`config.mk`:
```
export PLATFORM = asap7
export DESIGN_NAME = hub75_src_switch
export DESIGN_NICKNAME = d
export VERILOG_FILES = /design/src/rtl/hub75_pkg.sv /design/src/rtl/hub75_sw_debounce.sv /design/src/rtl/hub75_src_switch.sv
export SDC_FILE = /design/constraint.sdc
export NUM_CORES = 1
export LEC_CHECK = 0
export BUFFER_PORTS_ARGS = -buffer_cell BUFx3_ASAP7_75t_R
export CAP_MARGIN = 25
export CELL_PAD_IN_SITES_DETAIL_PLACEMENT = 1
export CELL_PAD_IN_SITES_GLOBAL_PLACEMENT = 2
export CORE_MARGIN = 0.5
export CORE_UTILIZATION = 43
export CORNER = WC
export CTS_CLUSTER_DIAMETER = 25
export CTS_CLUSTER_SIZE = 28
export DETAILED_ROUTE_END_ITERATION = 10
export GPL_TIMING_DRIVEN = 0
export PLACE_DENSITY = 0.95
export SLEW_MARGIN = 40
export SYNTH_ARGS = -nofsm -noshare
export SYNTH_HDL_FRONTEND = slang
export SYNTH_SLANG_ARGS = --single-unit
```
`constraint.sdc`:
```
# times in ps, capacitances in fF
create_clock -name clk -period 1475 [get_ports clk]
set_clock_uncertainty 20 [all_clocks]
set_input_delay 221.25 -clock clk [delete_from_list [all_inputs] [get_ports clk]]
set_output_delay 221.25 -clock clk [all_outputs]
set_load 1 [all_outputs]
```
`src/rtl/hub75_pkg.sv`:
```
// hub75_pkg: shared definitions for the HUB75 source switch.
//   - Bit positions of the 13-bit HUB75 bundle
//     {r1,g1,b1,r2,g2,b2,row_addr[3:0],clk_out,lat,oe}
//   - sw_state_t: handover FSM states
//   - hub75_blank(): builds a bundle with the panel blanked and the row held
package hub75_pkg;

  localparam int HUB75_BUS_W = 13;

  localparam int R1      = 12;
  localparam int G1      = 11;
  localparam int B1      = 10;
  localparam int R2      = 9;
  localparam int G2      = 8;
  localparam int B2      = 7;
  localparam int ROW_MSB = 6;
  localparam int ROW_LSB = 3;
  localparam int CLK_OUT = 2;
  localparam int LAT     = 1;
  localparam int OE      = 0;

  typedef enum logic [1:0] {
    ACTIVE = 2'd0,
    DRAIN  = 2'd1,
    BLANK  = 2'd2,
    SYNC   = 2'd3
  } sw_state_t;

  // Colour, shift clock and latch low; output enable high (oe is active low,
  // so the panel is dark). The row address is kept so the panel's row
  // decoder does not see a spurious change.
  function automatic logic [HUB75_BUS_W-1:0] hub75_blank(input logic [3:0] row);
    logic [HUB75_BUS_W-1:0] b;
    b                  = '0;
    b[R1]              = 1'b0;
    b[G1]              = 1'b0;
    b[B1]              = 1'b0;
    b[R2]              = 1'b0;
    b[G2]              = 1'b0;
    b[B2]              = 1'b0;
    b[ROW_MSB:ROW_LSB] = row;
    b[CLK_OUT]         = 1'b0;
    b[LAT]             = 1'b0;
    b[OE]              = 1'b1;
    return b;
  endfunction

endpackage

```
`src/rtl/hub75_sw_debounce.sv`:
```
// hub75_sw_debounce: two-flop synchroniser plus stability filter for the
// source-select slide switch.
//   clk      in  system clock
//   reset_n  in  asynchronous active-low reset
//   sel_raw  in  unsynchronised switch level
//   sel_db   out debounced level (0 after reset)
// A new level is accepted once the synchronised input has differed from the
// accepted level for DEBOUNCE_CYC consecutive samples; any sample equal to
// the accepted level restarts the count. sel_db reflects the acceptance in
// the same cycle the final sample is present, so the consumer reacts on the
// clock edge that completes the count.
module hub75_sw_debounce
  import hub75_pkg::*;
#(
  parameter int DEBOUNCE_CYC = 500000
) (
  input  logic clk,
  input  logic reset_n,
  input  logic sel_raw,
  output logic sel_db
);

  localparam int CW = (DEBOUNCE_CYC > 1) ? $clog2(DEBOUNCE_CYC) : 1;
  localparam logic [CW-1:0] CNT_LAST = CW'(DEBOUNCE_CYC - 1);

  logic          sync1;
  logic          sync2;
  logic          db_q;
  logic [CW-1:0] cnt;
  logic          accept;

  assign accept = (sync2 != db_q) && (cnt == CNT_LAST);
  assign sel_db = accept ? sync2 : db_q;

  always_ff @(posedge clk or negedge reset_n) begin
    if (!reset_n) begin
      sync1 <= 1'b0;
      sync2 <= 1'b0;
      db_q  <= 1'b0;
      cnt   <= '0;
    end else begin
      sync1 <= sel_raw;
      sync2 <= sync1;
      if (sync2 == db_q) begin
        cnt <= '0;
      end else if (accept) begin
        cnt  <= '0;
        db_q <= sync2;
      end else begin
        cnt <= cnt + CW'(1);
      end
    end
  end

endmodule

```
`src/rtl/hub75_src_switch.sv`:
```
// hub75_src_switch: hands one HUB75 panel between two HUB75 drivers
// (src0 = UAH logo, src1 = GIF) without showing a half-shifted row.
//   clk         in   system clock
//   reset_n     in   asynchronous active-low reset
//   sel_raw     in   raw slide switch, 0 = src0, 1 = src1
//   s0_bus      in   src0 bundle {r1,g1,b1,r2,g2,b2,row[3:0],clk_out,lat,oe}
//   s1_bus      in   src1 bundle, same packing
//   p_bus       out  panel bundle, registered (1-cycle latency)
//   active_src  out  source currently owning the panel
//   busy        out  high while a handover is in progress
//   sw_count    out  completed handovers, 8-bit wrapping
//                    (present only when HUB75_SW_STATUS_EN is defined)
//   dbg_state   out  current handover FSM state
// Handover: ACTIVE -> DRAIN (old source finishes its row, until its lat
// rises or LAT_TIMEOUT) -> BLANK (panel dark for BLANK_CYC cycles, then
// ownership moves) -> SYNC (new source passed with oe forced high until its
// lat falls or LAT_TIMEOUT) -> ACTIVE. The target is frozen on DRAIN entry;
// the switch is re-evaluated once back in ACTIVE.
module hub75_src_switch
  import hub75_pkg::*;
#(
  parameter int DEBOUNCE_CYC = 500000,
  parameter int BLANK_CYC    = 64,
  parameter int LAT_TIMEOUT  = 65536
) (
  input  logic                   clk,
  input  logic                   reset_n,
  input  logic                   sel_raw,
  input  logic [HUB75_BUS_W-1:0] s0_bus,
  input  logic [HUB75_BUS_W-1:0] s1_bus,
  output logic [HUB75_BUS_W-1:0] p_bus,
  output logic                   active_src,
  output logic                   busy,
`ifdef HUB75_SW_STATUS_EN
  output logic [7:0]             sw_count,
`endif
  output sw_state_t              dbg_state
);

  localparam int TW = (LAT_TIMEOUT > 1) ? $clog2(LAT_TIMEOUT) : 1;
  localparam int BW = (BLANK_CYC > 1) ? $clog2(BLANK_CYC) : 1;
  localparam logic [TW-1:0] TMO_LAST   = TW'(LAT_TIMEOUT - 1);
  localparam logic [BW-1:0] BLANK_LAST = BW'(BLANK_CYC - 1);

  sw_state_t              state;
  sw_state_t              state_nx;
  logic                   sel_db;
  logic                   tgt;
  logic [1:0]             lat_q;
  logic [TW-1:0]          tmo_cnt;
  logic [BW-1:0]          blank_cnt;
  logic [HUB75_BUS_W-1:0] cur_bus;
  logic [HUB75_BUS_W-1:0] p_nx;
  logic                   lat_rise;
  logic                   lat_fall;
  logic                   tmo_done;
  logic                   blank_done;
  logic                   take_tgt;
  logic                   switch_done;

  hub75_sw_debounce #(
    .DEBOUNCE_CYC(DEBOUNCE_CYC)
  ) u_debounce (
    .clk     (clk),
    .reset_n (reset_n),
    .sel_raw (sel_raw),
    .sel_db  (sel_db)
  );

  // Everything the panel sees comes from the current owner; during DRAIN
  // that is the old source, during SYNC already the new one.
  assign cur_bus    = active_src ? s1_bus : s0_bus;
  assign lat_rise   = cur_bus[LAT] & ~lat_q[active_src];
  assign lat_fall   = ~cur_bus[LAT] & lat_q[active_src];
  assign tmo_done   = (tmo_cnt == TMO_LAST);
  assign blank_done = (blank_cnt == BLANK_LAST);

  assign busy      = (state != ACTIVE);
  assign dbg_state = state;

  always_comb begin
    state_nx    = state;
    p_nx        = cur_bus;
    take_tgt    = 1'b0;
    switch_done = 1'b0;
    case (state)
      ACTIVE: begin
        if (sel_db != active_src) state_nx = DRAIN;
      end
      DRAIN: begin
        if (lat_rise || tmo_done) state_nx = BLANK;
      end
      BLANK: begin
        p_nx = hub75_blank(p_bus[ROW_MSB:ROW_LSB]);
        if (blank_done) begin
          state_nx = SYNC;
          take_tgt = 1'b1;
        end
      end
      SYNC: begin
        // New source may be mid-row; keep the panel dark until it latches.
        p_nx[OE] = 1'b1;
        if (lat_fall || tmo_done) begin
          state_nx    = ACTIVE;
          switch_done = 1'b1;
        end
      end
      default: state_nx = ACTIVE;
    endcase
  end

  always_ff @(posedge clk or negedge reset_n) begin
    if (!reset_n) begin
      state      <= ACTIVE;
      p_bus      <= hub75_blank(4'd0);
      active_src <= 1'b0;
      tgt        <= 1'b0;
      lat_q      <= 2'b00;
      tmo_cnt    <= '0;
      blank_cnt  <= '0;
    end else begin
      state <= state_nx;
      p_bus <= p_nx;
      lat_q <= {s1_bus[LAT], s0_bus[LAT]};
      if ((state == ACTIVE) && (state_nx == DRAIN)) tgt <= sel_db;
      if (take_tgt) active_src <= tgt;
      // Both counters restart on every state change.
      if (state_nx != state) begin
        tmo_cnt   <= '0;
        blank_cnt <= '0;
      end else begin
        if (!tmo_done) tmo_cnt <= tmo_cnt + TW'(1);
        if ((state == BLANK) && !blank_done) blank_cnt <= blank_cnt + BW'(1);
      end
    end
  end

`ifdef HUB75_SW_STATUS_EN
  always_ff @(posedge clk or negedge reset_n) begin
    if (!reset_n) begin
      sw_count <= 8'd0;
    end else if (switch_done) begin
      sw_count <= sw_count + 8'd1;
    end
  end
`endif

endmodule

```
`asap7_excerpts/config.mk`:
```
# Some lines of asap7/config.mk
# A value set with ?= is a default, which the design's own settings replace.
export DONT_USE_CELLS          = *x1p*_ASAP7* *xp*_ASAP7*
export DONT_USE_CELLS          += SDF* ICG*
export IO_PLACER_H             ?= M4
export IO_PLACER_V             ?= M5
export MIN_ROUTING_LAYER       ?= M2
export MIN_CLK_ROUTING_LAYER   ?= M4
export MAX_ROUTING_LAYER       ?= M7
```
`asap7_excerpts/tech.lef`:
```
# Some lines of asap7/lef/asap7_tech_1x_201209.lef
LAYER M1
  TYPE ROUTING ;
  DIRECTION VERTICAL ;
  PITCH 0.036 ;
  WIDTH 0.018 ;
END M1
LAYER M2
  TYPE ROUTING ;
  DIRECTION HORIZONTAL ;
  WIDTH 0.018 ;
  PITCH 0.045 0.036 ;
END M2
LAYER M3
  TYPE ROUTING ;
  DIRECTION VERTICAL ;
  PITCH 0.036 ;
  WIDTH 0.018 ;
END M3
LAYER M4
  TYPE ROUTING ;
  DIRECTION HORIZONTAL ;
  PITCH 0.048 ;
  WIDTH 0.024 ;
END M4
LAYER M5
  TYPE ROUTING ;
  DIRECTION VERTICAL ;
  PITCH 0.048 ;
  WIDTH 0.024 ;
END M5
LAYER M6
  TYPE ROUTING ;
  DIRECTION HORIZONTAL ;
  PITCH 0.064 ;
  WIDTH 0.032 ;
END M6
LAYER M7
  TYPE ROUTING ;
  DIRECTION VERTICAL ;
  PITCH 0.064 ;
  WIDTH 0.032 ;
  TYPE ROUTING ;
  DIRECTION VERTICAL ;
END M7
# Some lines of asap7/lef/asap7sc7p5t_28_R_1x_220121a.lef
SITE asap7sc7p5t
  CLASS CORE ;
  SIZE 0.054 BY 0.270 ;
END asap7sc7p5t
```
`asap7_excerpts/setRC.tcl`:
```
# Some lines of asap7/setRC.tcl
# kohm/um and fF/um, for estimates until the routed wires are extracted.
set_layer_rc -layer M2 -resistance 4.62311E-02 -capacitance 1.84542E-01
set_layer_rc -layer M3 -resistance 3.63251E-02 -capacitance 1.53955E-01
set_layer_rc -layer M4 -resistance 2.03083E-02 -capacitance 1.89434E-01
set_layer_rc -layer M5 -resistance 1.93005E-02 -capacitance 1.71593E-01
set_layer_rc -layer M6 -resistance 1.18619E-02 -capacitance 1.76146E-01
set_layer_rc -layer M7 -resistance 1.25311E-02 -capacitance 1.47030E-01
set_wire_rc -signal -resistance 3.23151E-02 -capacitance 1.73323E-01
set_wire_rc -clock -resistance 5.13971E-02 -capacitance 1.44549E-01
```
`asap7_excerpts/cells.lib`:
```
/* Parts of the Liberty data used for synthesis and timing (excerpt, values as in the source).
   Cells: for some kinds of gate, the type with the most instances after synthesis (run 1). Some
   cells of the worst setup path after layout (run 1) are included. Delay tables are given for some
   arcs of that path, cut to the rows and columns near its slews and loads. The other tables are
   samples, cut to their first index points. All files have the units and conditions of the first.
   Everything else is left out. */
/* asap7/lib/NLDM/asap7sc7p5t_INVBUF_RVT_SS_nldm_220122.lib.gz */
library (asap7sc7p5t_INVBUF_RVT_SS_nldm_211120) {
  delay_model : table_lookup;
  capacitive_load_unit (1,ff);
  leakage_power_unit : "1pW";
  time_unit : "1ps";
  voltage_unit : "1V";
  input_threshold_pct_fall : 50;
  input_threshold_pct_rise : 50;
  nom_temperature : 100;
  nom_voltage : 0.63;
  output_threshold_pct_fall : 50;
  output_threshold_pct_rise : 50;
  slew_lower_threshold_pct_fall : 10;
  slew_lower_threshold_pct_rise : 10;
  slew_upper_threshold_pct_fall : 90;
  slew_upper_threshold_pct_rise : 90;
  operating_conditions (PVT_0P63V_100C) {
    process : 1;
    temperature : 100;
    voltage : 0.63;
  }
  lu_table_template (delay_template_7x7_x1) {
    variable_1 : input_net_transition;
    variable_2 : total_output_net_capacitance;
  }
  cell (BUFx2_ASAP7_75t_R) {
    area : 0.0729;
    pin (Y) {
      direction : output;
      function : "A";
      max_capacitance : 92.16;
      timing () {
        related_pin : "A";
        timing_sense : positive_unate;
        timing_type : combinational;
        cell_rise (delay_template_7x7_x1) {
          index_1 ("80, 160, 320");
          index_2 ("5.76, 11.52");
          values ( \
            "62.1418, 80.8792", \
            "76.5867, 95.437", \
            "96.8407, 115.442" \
          );
        }
        cell_fall (delay_template_7x7_x1) {
          index_1 ("10, 20, 40, 80");
          index_2 ("5.76, 11.52");
          values ( \
            "41.8852, 56.3616", \
            "45.5072, 60.0092", \
            "52.5143, 66.8659", \
            "64.2226, 78.8034" \
          );
        }
      }
    }
    pin (A) {
      direction : input;
      capacitance : 0.5065;
    }
  }
  cell (BUFx3_ASAP7_75t_R) {
    area : 0.08748;
    pin (Y) {
      direction : output;
      function : "A";
      max_capacitance : 92.16;
      timing () {
        related_pin : "A";
        timing_sense : positive_unate;
        timing_type : combinational;
        cell_rise (delay_template_7x7_x1) {
          index_1 ("20, 40, 80");
          index_2 ("1.44, 2.88");
          values ( \
            "27.1431, 30.8771", \
            "33.8486, 37.6256", \
            "43.5504, 47.4832" \
          );
        }
      }
    }
    pin (A) {
      direction : input;
      capacitance : 0.587707;
    }
  }
  cell (INVx1_ASAP7_75t_R) {
    area : 0.04374;
    leakage_power () {
      value : 707.158;
    }
    pin (Y) {
      direction : output;
      function : "!A";
      max_capacitance : 46.08;
      timing () {
        related_pin : "A";
        timing_sense : negative_unate;
        timing_type : combinational;
        cell_rise (delay_template_7x7_x1) {
          index_1 ("10, 20, 40");
          index_2 ("2.88, 5.76");
          values ( \
            "25.6911, 44.1006", \
            "29.3156, 47.7034", \
            "36.9058, 55.3468" \
          );
        }
      }
    }
    pin (A) {
      direction : input;
      capacitance : 0.578766;
    }
  }
}
/* asap7/lib/NLDM/asap7sc7p5t_SEQ_RVT_SS_nldm_220123.lib */
library (asap7sc7p5t_SEQ_RVT_SS_nldm_220123) {
  lu_table_template (delay_template_7x7) {
    variable_1 : input_net_transition;
    variable_2 : total_output_net_capacitance;
  }
  power_lut_template (passive_power_template_7x1) {
    variable_1 : input_transition_time;
  }
  cell (DFFASRHQNx1_ASAP7_75t_R) {
    area : 0.37908;
    leakage_power () {
      value : 4004.39;
    }
    pin (QN) {
      direction : output;
      function : "IQN";
      max_capacitance : 46.08;
      timing () {
        related_pin : "CLK";
        timing_sense : non_unate;
        timing_type : rising_edge;
        cell_fall (delay_template_7x7) {
          index_1 ("20, 40, 80");
          index_2 ("0.72, 1.44");
          values ( \
            "85.879, 95.2297", \
            "92.7843, 102.134", \
            "103.8, 113.186" \
          );
        }
      }
    }
    pin (CLK) {
      direction : input;
      capacitance : 0.433982;
      internal_power () {
        when : "(!D * !RESETN * !SETN * !QN)";
        rise_power (passive_power_template_7x1) {
          index_1 ("5, 10, 20");
          values ( \
            "0.212268, 0.210696, 0.208206" \
          );
        }
      }
    }
    pin (D) {
      direction : input;
      capacitance : 0.527811;
    }
    pin (RESETN) {
      direction : input;
      capacitance : 0.704025;
    }
    pin (SETN) {
      direction : input;
      capacitance : 1.02641;
    }
    ff (IQN,IQNN) {
      clear : "!SETN";
      clocked_on : "CLK";
      next_state : "!D";
      preset : "!RESETN";
    }
  }
}
/* asap7/lib/NLDM/asap7sc7p5t_SIMPLE_RVT_SS_nldm_211120.lib.gz */
library (asap7sc7p5t_SIMPLE_RVT_SS_nldm_211120) {
  cell (AND2x2_ASAP7_75t_R) {
    area : 0.08748;
    leakage_power () {
      value : 2258.46;
    }
    pin (Y) {
      direction : output;
      function : "(A * B)";
      max_capacitance : 92.16;
    }
    pin (A) {
      direction : input;
      capacitance : 0.447496;
    }
    pin (B) {
      direction : input;
      capacitance : 0.490388;
    }
  }
}
```
=== Use of the excerpt's cells after synthesis (run 1) ===
{| class="wikitable"
|+ Instances and area
! library cell !! number !! area (um^2)
|-
| DFFASRHQNx1 || 63 || 23.882
|-
| AND2x2 || 31 || 2.712
|-
| INVx1 || 29 || 1.268
|-
| BUFx2 || 16 || 1.166
|-
| types not in the excerpt (23) || 186 || 20.048
|-
| all cells || 325 || 49.076
|}

=== Cell delays on the worst setup path of the routed design (run 1) ===
Loads are pin plus wire capacitance. Wire resistance can move a delay away from a plain table lookup.

* Path type: register to output
* Clock arrival at the launching flip-flop: 88.1 ps

{| class="wikitable"
|+ Arcs
! library cell !! arc !! edges !! input wire delay (ps) !! slew at the input (ps) !! fanout !! load capacitance (fF) !! cell delay (ps)
|-
| DFFASRHQNx1 || CLK -> QN || rise -> fall || 0.0 || 29.6 || 1 || 0.54 || 86.8
|-
| BUFx2 || A -> Y || fall -> fall || 0.0 || 31.9 || 10 || 6.28 || 50.7
|-
| INVx1 || A -> Y || fall -> rise || 0.5 || 39.8 || 7 || 5.07 || 50.7
|-
| BUFx2 || A -> Y || rise -> rise || 0.4 || 80.8 || 10 || 6.24 || 63.5
|-
| BUFx3 || A -> Y || rise -> rise || 0.9 || 52.4 || 1 || 1.31 || 36.5
|}

* Data arrival time: 378.2 ps
* Data required time: 1,233.8 ps
* Slack: 855.6 ps

==> results.json, run 1 <==
{
  "outcome": "complete, no violations",
  "gp_congestion": 0.538,
  "post-place-cells": 510,
  "cts_resized": 0,
  "cts_tree": "done",
  "finalCriticalPeriod_ps": 619,
  "dp_hpwl_um": 632,
  "via_count": 3339,
  "wl_m2_um": 348,
  "power_switching_mw": 0.0164,
  "worstMarginPinSlew_ps": 121,
  "multi_input_area_um2": 21.5,
  "hold_violations": 0,
  "crit_path_frequent_cell": "BUFx2",
  "worstPathArrival_ps": 378,
  "drive_above_1_share_pct": 39.3,
  "ys_warn_count": 1,
  "hold_path.class": "reg -> reg",
  "firstDrtPassIters": 3,
  "fmax_mhz": 1610,
  "areaGrowthSynthToFinish_pct": 23.3,
  "hold_start": "u_debounce.sync1",
  "synth-seq-cells": 63,
  "path_class": "reg -> out",
  "slew_violations": 0,
  "whs_path_depth": 1,
  "pwr-share-seq_pct": 39.7,
  "period_share_pct": 42.0,
  "port_buffers": 45,
  "cts_max_level": 3,
  "diodes": 0,
  "grt_max_degree": 64,
  "dr_wl_m4_um": 61,
  "synth.most_common_cell": "DFFASRHQNx1",
  "finalSetupViolCount": 0,
  "drt-initial-drc-count": 83,
  "maxCapViolations": 0,
  "clockRootBuffer": "BUFx4",
  "coreArea_um2": 112,
  "dieArea_um2": 136,
  "routed_wl_um": 894,
  "routed-wl-m3_um": 451,
  "reg2regPathDepth": 7,
  "leakagePower_nw": 728,
  "rows": 39,
  "synthCells": 325,
  "ant_nets": 0,
  "comb_power_share_pct": 9.1,
  "track_usage_pct": 8.54,
  "sw_frac_of_total_pct": 26.5,
  "clkPwrFrac_pct": 51.3,
  "grt_pass1_wl_um": 1510,
  "synth_area_leaders": "DFFASRHQNx1, AND2x2, OA21x2",
  "crit_start": "active_src",
  "postCtsHoldBufs": 0,
  "drc": 0,
  "timing.rr.start": "u_debounce.cnt[0]",
  "wire_per_inst_um": 1.69,
  "fp.dieW_um": 11.7,
  "critPathSlowestCell": "DFFASRHQNx1",
  "cp.required_ps": 1234,
  "p_per_area_mw_per_mm2": 1030,
  "clockBufferDepth": 2,
  "n_fill_cell": 761,
  "synth-seq-area-share_pct": 48.7,
  "instances_no_fill": 528,
  "crit_chain": "BUFx2 -> INVx1 -> BUFx2 -> BUFx3",
  "synth_top_area_cell": "DFFASRHQNx1",
  "synth_common_cells": "DFFASRHQNx1, AND2x2, INVx1",
  "critPathMaxFanout": 10,
  "syn-mean-instance-area_um2": 0.151,
  "end_kind": "output port",
  "synth_area_um2": 49.1,
  "grt_overflow": 0,
  "clock_latency_ps": 90,
  "async_flop_share_pct": 100,
  "relSlewSlack_pct": 62.2,
  "peakVddDrop_mv": 0.493,
  "nets": 474,
  "cts_sinks": 63,
  "die_h_um": 11.7,
  "cts_setup_buffers": 0,
  "grt_pass1_vias": 3313,
  "layout.area.seq_um2": 23.9,
  "vias_per_cell": 6.32,
  "path_clk_slew_ps": 31,
  "ys.flop_type": "DFFASRHQNx1",
  "fin_tns_setup_ps": 0,
  "start_util_pct": 43.8,
  "cts_made_buffers": 9,
  "cp_slowest_stage_delay_ps": 87,
  "io_pins": 46,
  "internal_power_mw": 0.0449,
  "startpoint_type": "register",
  "rsz0062_at_grt": "false",
  "synth_cell_types": 27,
  "netlist.area_leader.share_pct": 48.7
}
==> flip-flops by register name, summed over array words and instances, names as in the netlist <==
signal            cells
tmo_cnt              16
active_src            1
u_debounce.sync2      1
tgt                   1
u_debounce.cnt       19
dbg_state             2
p_bus                13
lat_q                 2
blank_cnt             6
u_debounce.sync1      1
u_debounce.db_q       1
==> kinds of logic (layout without fill, tap and decap cells) <==
kind of cell,Yosys count,count (layout),synth area share (%)
AO/OA/AOI/OAI,66,66,14.8
buffers and inverters,53,116,7.34
other,1,63,0.0891
AND/OR/NAND/NOR,125,125,23.5
flip-flops,63,63,48.7
XOR/XNOR,17,17,5.56
==> worst paths after layout <==
kind / end / slack (ps)
setup / recovery: active_src / 856
hold / removal: u_debounce.sync2 / 45
setup reg to reg: u_debounce.cnt[13] / 887
hold reg to reg: u_debounce.sync2 / 45
max in group asynchronous: p_bus[0] / 1223
min in group asynchronous: tmo_cnt[5] / 109
==> final cells by class <==
class / count / share of cell area, %
flip-flops and latches: 63 / 39.5
multi-input cells: 208 / 35.6
repair buffers: 47 / 7.47
tie cells: 63 / 4.55
plain buffers: 24 / 3.86
well taps: 78 / 3.76
clock buffers: 15 / 3.06
inverters: 29 / 2.10
clock inverters: 1 / 0.120
==> metrics by stage <==
stage | total power, mW | hold WS (ps) | util, % | setup WS (ps) | cell area (um2)
2_1_floorplan | 0.0281 | 47.2 | - | 910 | 51.8
3_3_place_gp | 0.0304 | 50.8 | 51.8 | 891 | 58.0
3_5_place_dp | 0.0305 | 49.1 | 51.8 | 893 | 58.0
4_1_cts | 0.0622 | 46.2 | 53.5 | 856 | 60.0
5_1_grt | 0.0643 | 50.3 | 54.0 | 839 | 60.5
6_report | 0.0620 | 45.1 | 54.0 | 856 | 60.5
==> power by group through the flow <==
stage          clock network, mW  registers [mW]  logic [mW]
6_report                  0.0318          0.0246     0.00563
5_1_grt                   0.0337          0.0246     0.00597
4_1_cts                   0.0323          0.0246     0.00524
3_5_place_dp                   0          0.0253     0.00521
3_3_place_gp                   0          0.0253     0.00517
2_1_floorplan                  0          0.0252     0.00287
==> layout by cell type (no fill, tap or decap), drive strengths merged, types with 14 or more instances in the layout <==
cell type / Yosys / final
OR3: 17 / 17
AND3: 14 / 14
INV: 29 / 30
AND2: 31 / 31
NAND2: 24 / 24
OA21: 22 / 22
AO21: 14 / 14
OR4: 14 / 14
BUF: 24 / 86
TIEHI: 1 / 63
DFFASRHQN: 63 / 63
==> per-layer routing <==
metal / vias to the layer above / share of wire, % / GRT usage [%]
M4: 36 / 6.8 / 2.87
M5: 0 / 3.7 / 2.66
M7: - / 0 / 0
M2: 1888 / 39 / 18.9
M1: 1285 / - / -
M6: 0 / 0 / 0
M3: 130 / 50 / 17.4
==> worst max-delay path, delay by kind of cell, from the launching register on <==
family | cells | cell delay (ps)
buffers and inverters | 4 | 201
DFF | 1 | 87
(Power assumes the default switching activity.)
==> run 2: changes to the inputs <==
--- a/config.mk
+++ b/config.mk
@@ -10,13 +10,13 @@
 export CELL_PAD_IN_SITES_DETAIL_PLACEMENT = 1
 export CELL_PAD_IN_SITES_GLOBAL_PLACEMENT = 2
 export CORE_MARGIN = 0.5
-export CORE_UTILIZATION = 43
+export CORE_UTILIZATION = 40
 export CORNER = WC
 export CTS_CLUSTER_DIAMETER = 25
 export CTS_CLUSTER_SIZE = 28
 export DETAILED_ROUTE_END_ITERATION = 10
 export GPL_TIMING_DRIVEN = 0
-export PLACE_DENSITY = 0.95
+export PLACE_DENSITY = 0.93
 export SLEW_MARGIN = 40
 export SYNTH_ARGS = -nofsm -noshare
 export SYNTH_HDL_FRONTEND = slang
==> constraint.sdc (replaced) <==
# times in ps, capacitances in fF
create_clock -name clk -period 625 [get_ports clk]
set_clock_uncertainty 20 [all_clocks]
set_input_delay 93.75 -clock clk [delete_from_list [all_inputs] [get_ports clk]]
set_output_delay 93.75 -clock clk [all_outputs]
set_load 1 [all_outputs]
==> results.json, run 2 (synthesis gave the netlist of run 1 again) <==
{
  "postCtsHoldBufs": 3,
  "peakVddDrop_mv": 1.20,
  "totalPowerFinal_mw": 0.140,
  "clock_latency_ps": 89,
  "crit_path_frequent_cell": "OR5x1",
  "largest_register_ffs": 19,
  "coreArea_um2": 119,
  "io_pins": 46,
  "nets": 480,
  "gp_congestion": 0.527,
  "slew_violations": 0,
  "path_clk_slew_ps": 32,
  "startpoint_type": "register",
  "hold_path.class": "in -> async",
  "leakagePower_nw": 731,
  "fmax_mhz": 1700,
  "clockBufferDepth": 2,
  "relSlewSlack_pct": 63.4,
  "cp.required_ps": 666,
  "cts_resized": 0,
  "routed_wl_um": 891,
  "p_per_area_mw_per_mm2": 2300,
  "path_buf_inv": 2,
  "vias_per_cell": 6.22,
  "drc": 0,
  "track_usage_pct": 7.86,
  "fin_tns_setup_ps": 0,
  "hold_violations": 0,
  "dp_hpwl_um": 639,
  "firstDrtPassIters": 2,
  "top_register": "u_debounce.cnt",
  "r2r-end": "u_debounce.cnt[13]",
  "path_class": "reg -> reg",
  "finalCriticalPeriod_ps": 587,
  "drive_above_1_share_pct": 40.1,
  "grt_pass1_wl_um": 1510,
  "end_kind": "register",
  "worstMarginPinSlew_ps": 117,
  "die_h_um": 12.1,
  "path_delay_family": "simple AND/OR/NAND/NOR gates",
  "r2r_setup_slack_ps": 38,
  "period_share_pct": 93.8,
  "areaGrowthSynthToFinish_pct": 24.1,
  "via_count": 3334,
  "final_area_um2": 60.9,
  "wire_per_inst_um": 1.66,
  "most-common-layout-cells": "DFFASRHQNx1, TIEHIx1, BUFx3, AND2x2, INVx1",
  "rsz0062_at_grt": "false",
  "cts_max_level": 3,
  "critPathMaxFanout": 9,
  "rows": 40,
  "critPathSlowestCell": "DFFASRHQNx1",
  "cts_tree": "done",
  "crit_chain": "OR5x1 -> BUFx2 -> OR5x1 -> BUFx2 -> OR5x1 -> XOR2x2 -> AND2x2",
  "port_buffers": 45,
  "reg2regPathDepth": 7,
  "worstPathArrival_ps": 627,
  "maxCapViolations": 0,
  "grt_max_degree": 64,
  "grt_overflow": 0,
  "n_fill_cell": 801,
  "grt_pass1_vias": 3282,
  "clockRootBuffer": "BUFx4",
  "finalSetupViolCount": 0,
  "cts_sinks": 63,
  "timing.rr.start": "u_debounce.cnt[0]",
  "largestRegisters": "u_debounce.cnt: 19 flops, tmo_cnt: 16 flops, p_bus: 13 flops",
  "ant_nets": 0,
  "placed_area_um2": 58.1,
  "cts_made_buffers": 9,
  "outcome": "complete, no violations",
  "cp_slowest_stage_delay_ps": 118,
  "drt-initial-drc-count": 64,
  "start_util_pct": 41.2,
  "diodes": 0,
  "cts_setup_buffers": 0,
  "fp.dieW_um": 12.1,
  "dieArea_um2": 146
}
run 2: where the power goes:
group          total (mW)  internal, mW  switching [mW]
sequential         0.0579        0.0571        0.000619
clock              0.0692        0.0363          0.0328
combinational      0.0132       0.00635         0.00628
run 2: layout make-up:
class	instances	area [um2]	area share, %
well taps	80	2.33	3.83
clock inverters	2	0.160	0.263
inverters	29	1.27	2.08
tie cells	63	2.76	4.52
flip-flops and latches	63	23.9	39.2
plain buffers	24	2.33	3.83
repair buffers	53	5.04	8.28
multi-input cells	208	21.5	35.4
clock buffers	14	1.59	2.61
run 2: per-layer routing:
| metal | wire length, um | up-vias | global-route usage [%] |
|---|---|---|---|
| M6 | 0 | 0 | 0 |
| M7 | 0 | - | 0 |
| M1 | - | 1297 | - |
| M2 | 371 | 1896 | 18.0 |
| M3 | 440 | 106 | 15.7 |
| M4 | 53 | 35 | 2.65 |
| M5 | 25 | 0 | 2.48 |
run 2: worst max-delay path by stage:
stage | start | to | cells after the start | slack, ps
2_1_floorplan | u_debounce.cnt[0] | u_debounce.cnt[13] | 7 | 60
3_3_place_gp | u_debounce.cnt[0] | u_debounce.cnt[13] | 7 | 48
3_5_place_dp | u_debounce.cnt[0] | u_debounce.cnt[13] | 7 | 43
4_1_cts | u_debounce.cnt[0] | u_debounce.cnt[13] | 7 | 39
5_1_grt | u_debounce.cnt[0] | tmo_cnt[11] | 8 | 22
6_report | u_debounce.cnt[0] | u_debounce.cnt[13] | 7 | 38
run 2: stage by stage:
| stage | setup WS (ps) | hold slack (ps) | cells | utilization (%) |
|---|---|---|---|---|
| 3_5_place_dp | 43.0 | 49.5 | 512 | 48.8 |
| 5_1_grt | 22.4 | 0.195 | 536 | 51.2 |
| 4_1_cts | 38.6 | 2.33 | 531 | 50.5 |
| 6_report | 38.4 | 4.48 | 536 | 51.2 |
| 2_1_floorplan | 59.6 | 30.9 | 387 | - |
| 3_3_place_gp | 48.0 | 50.1 | 512 | 48.8 |
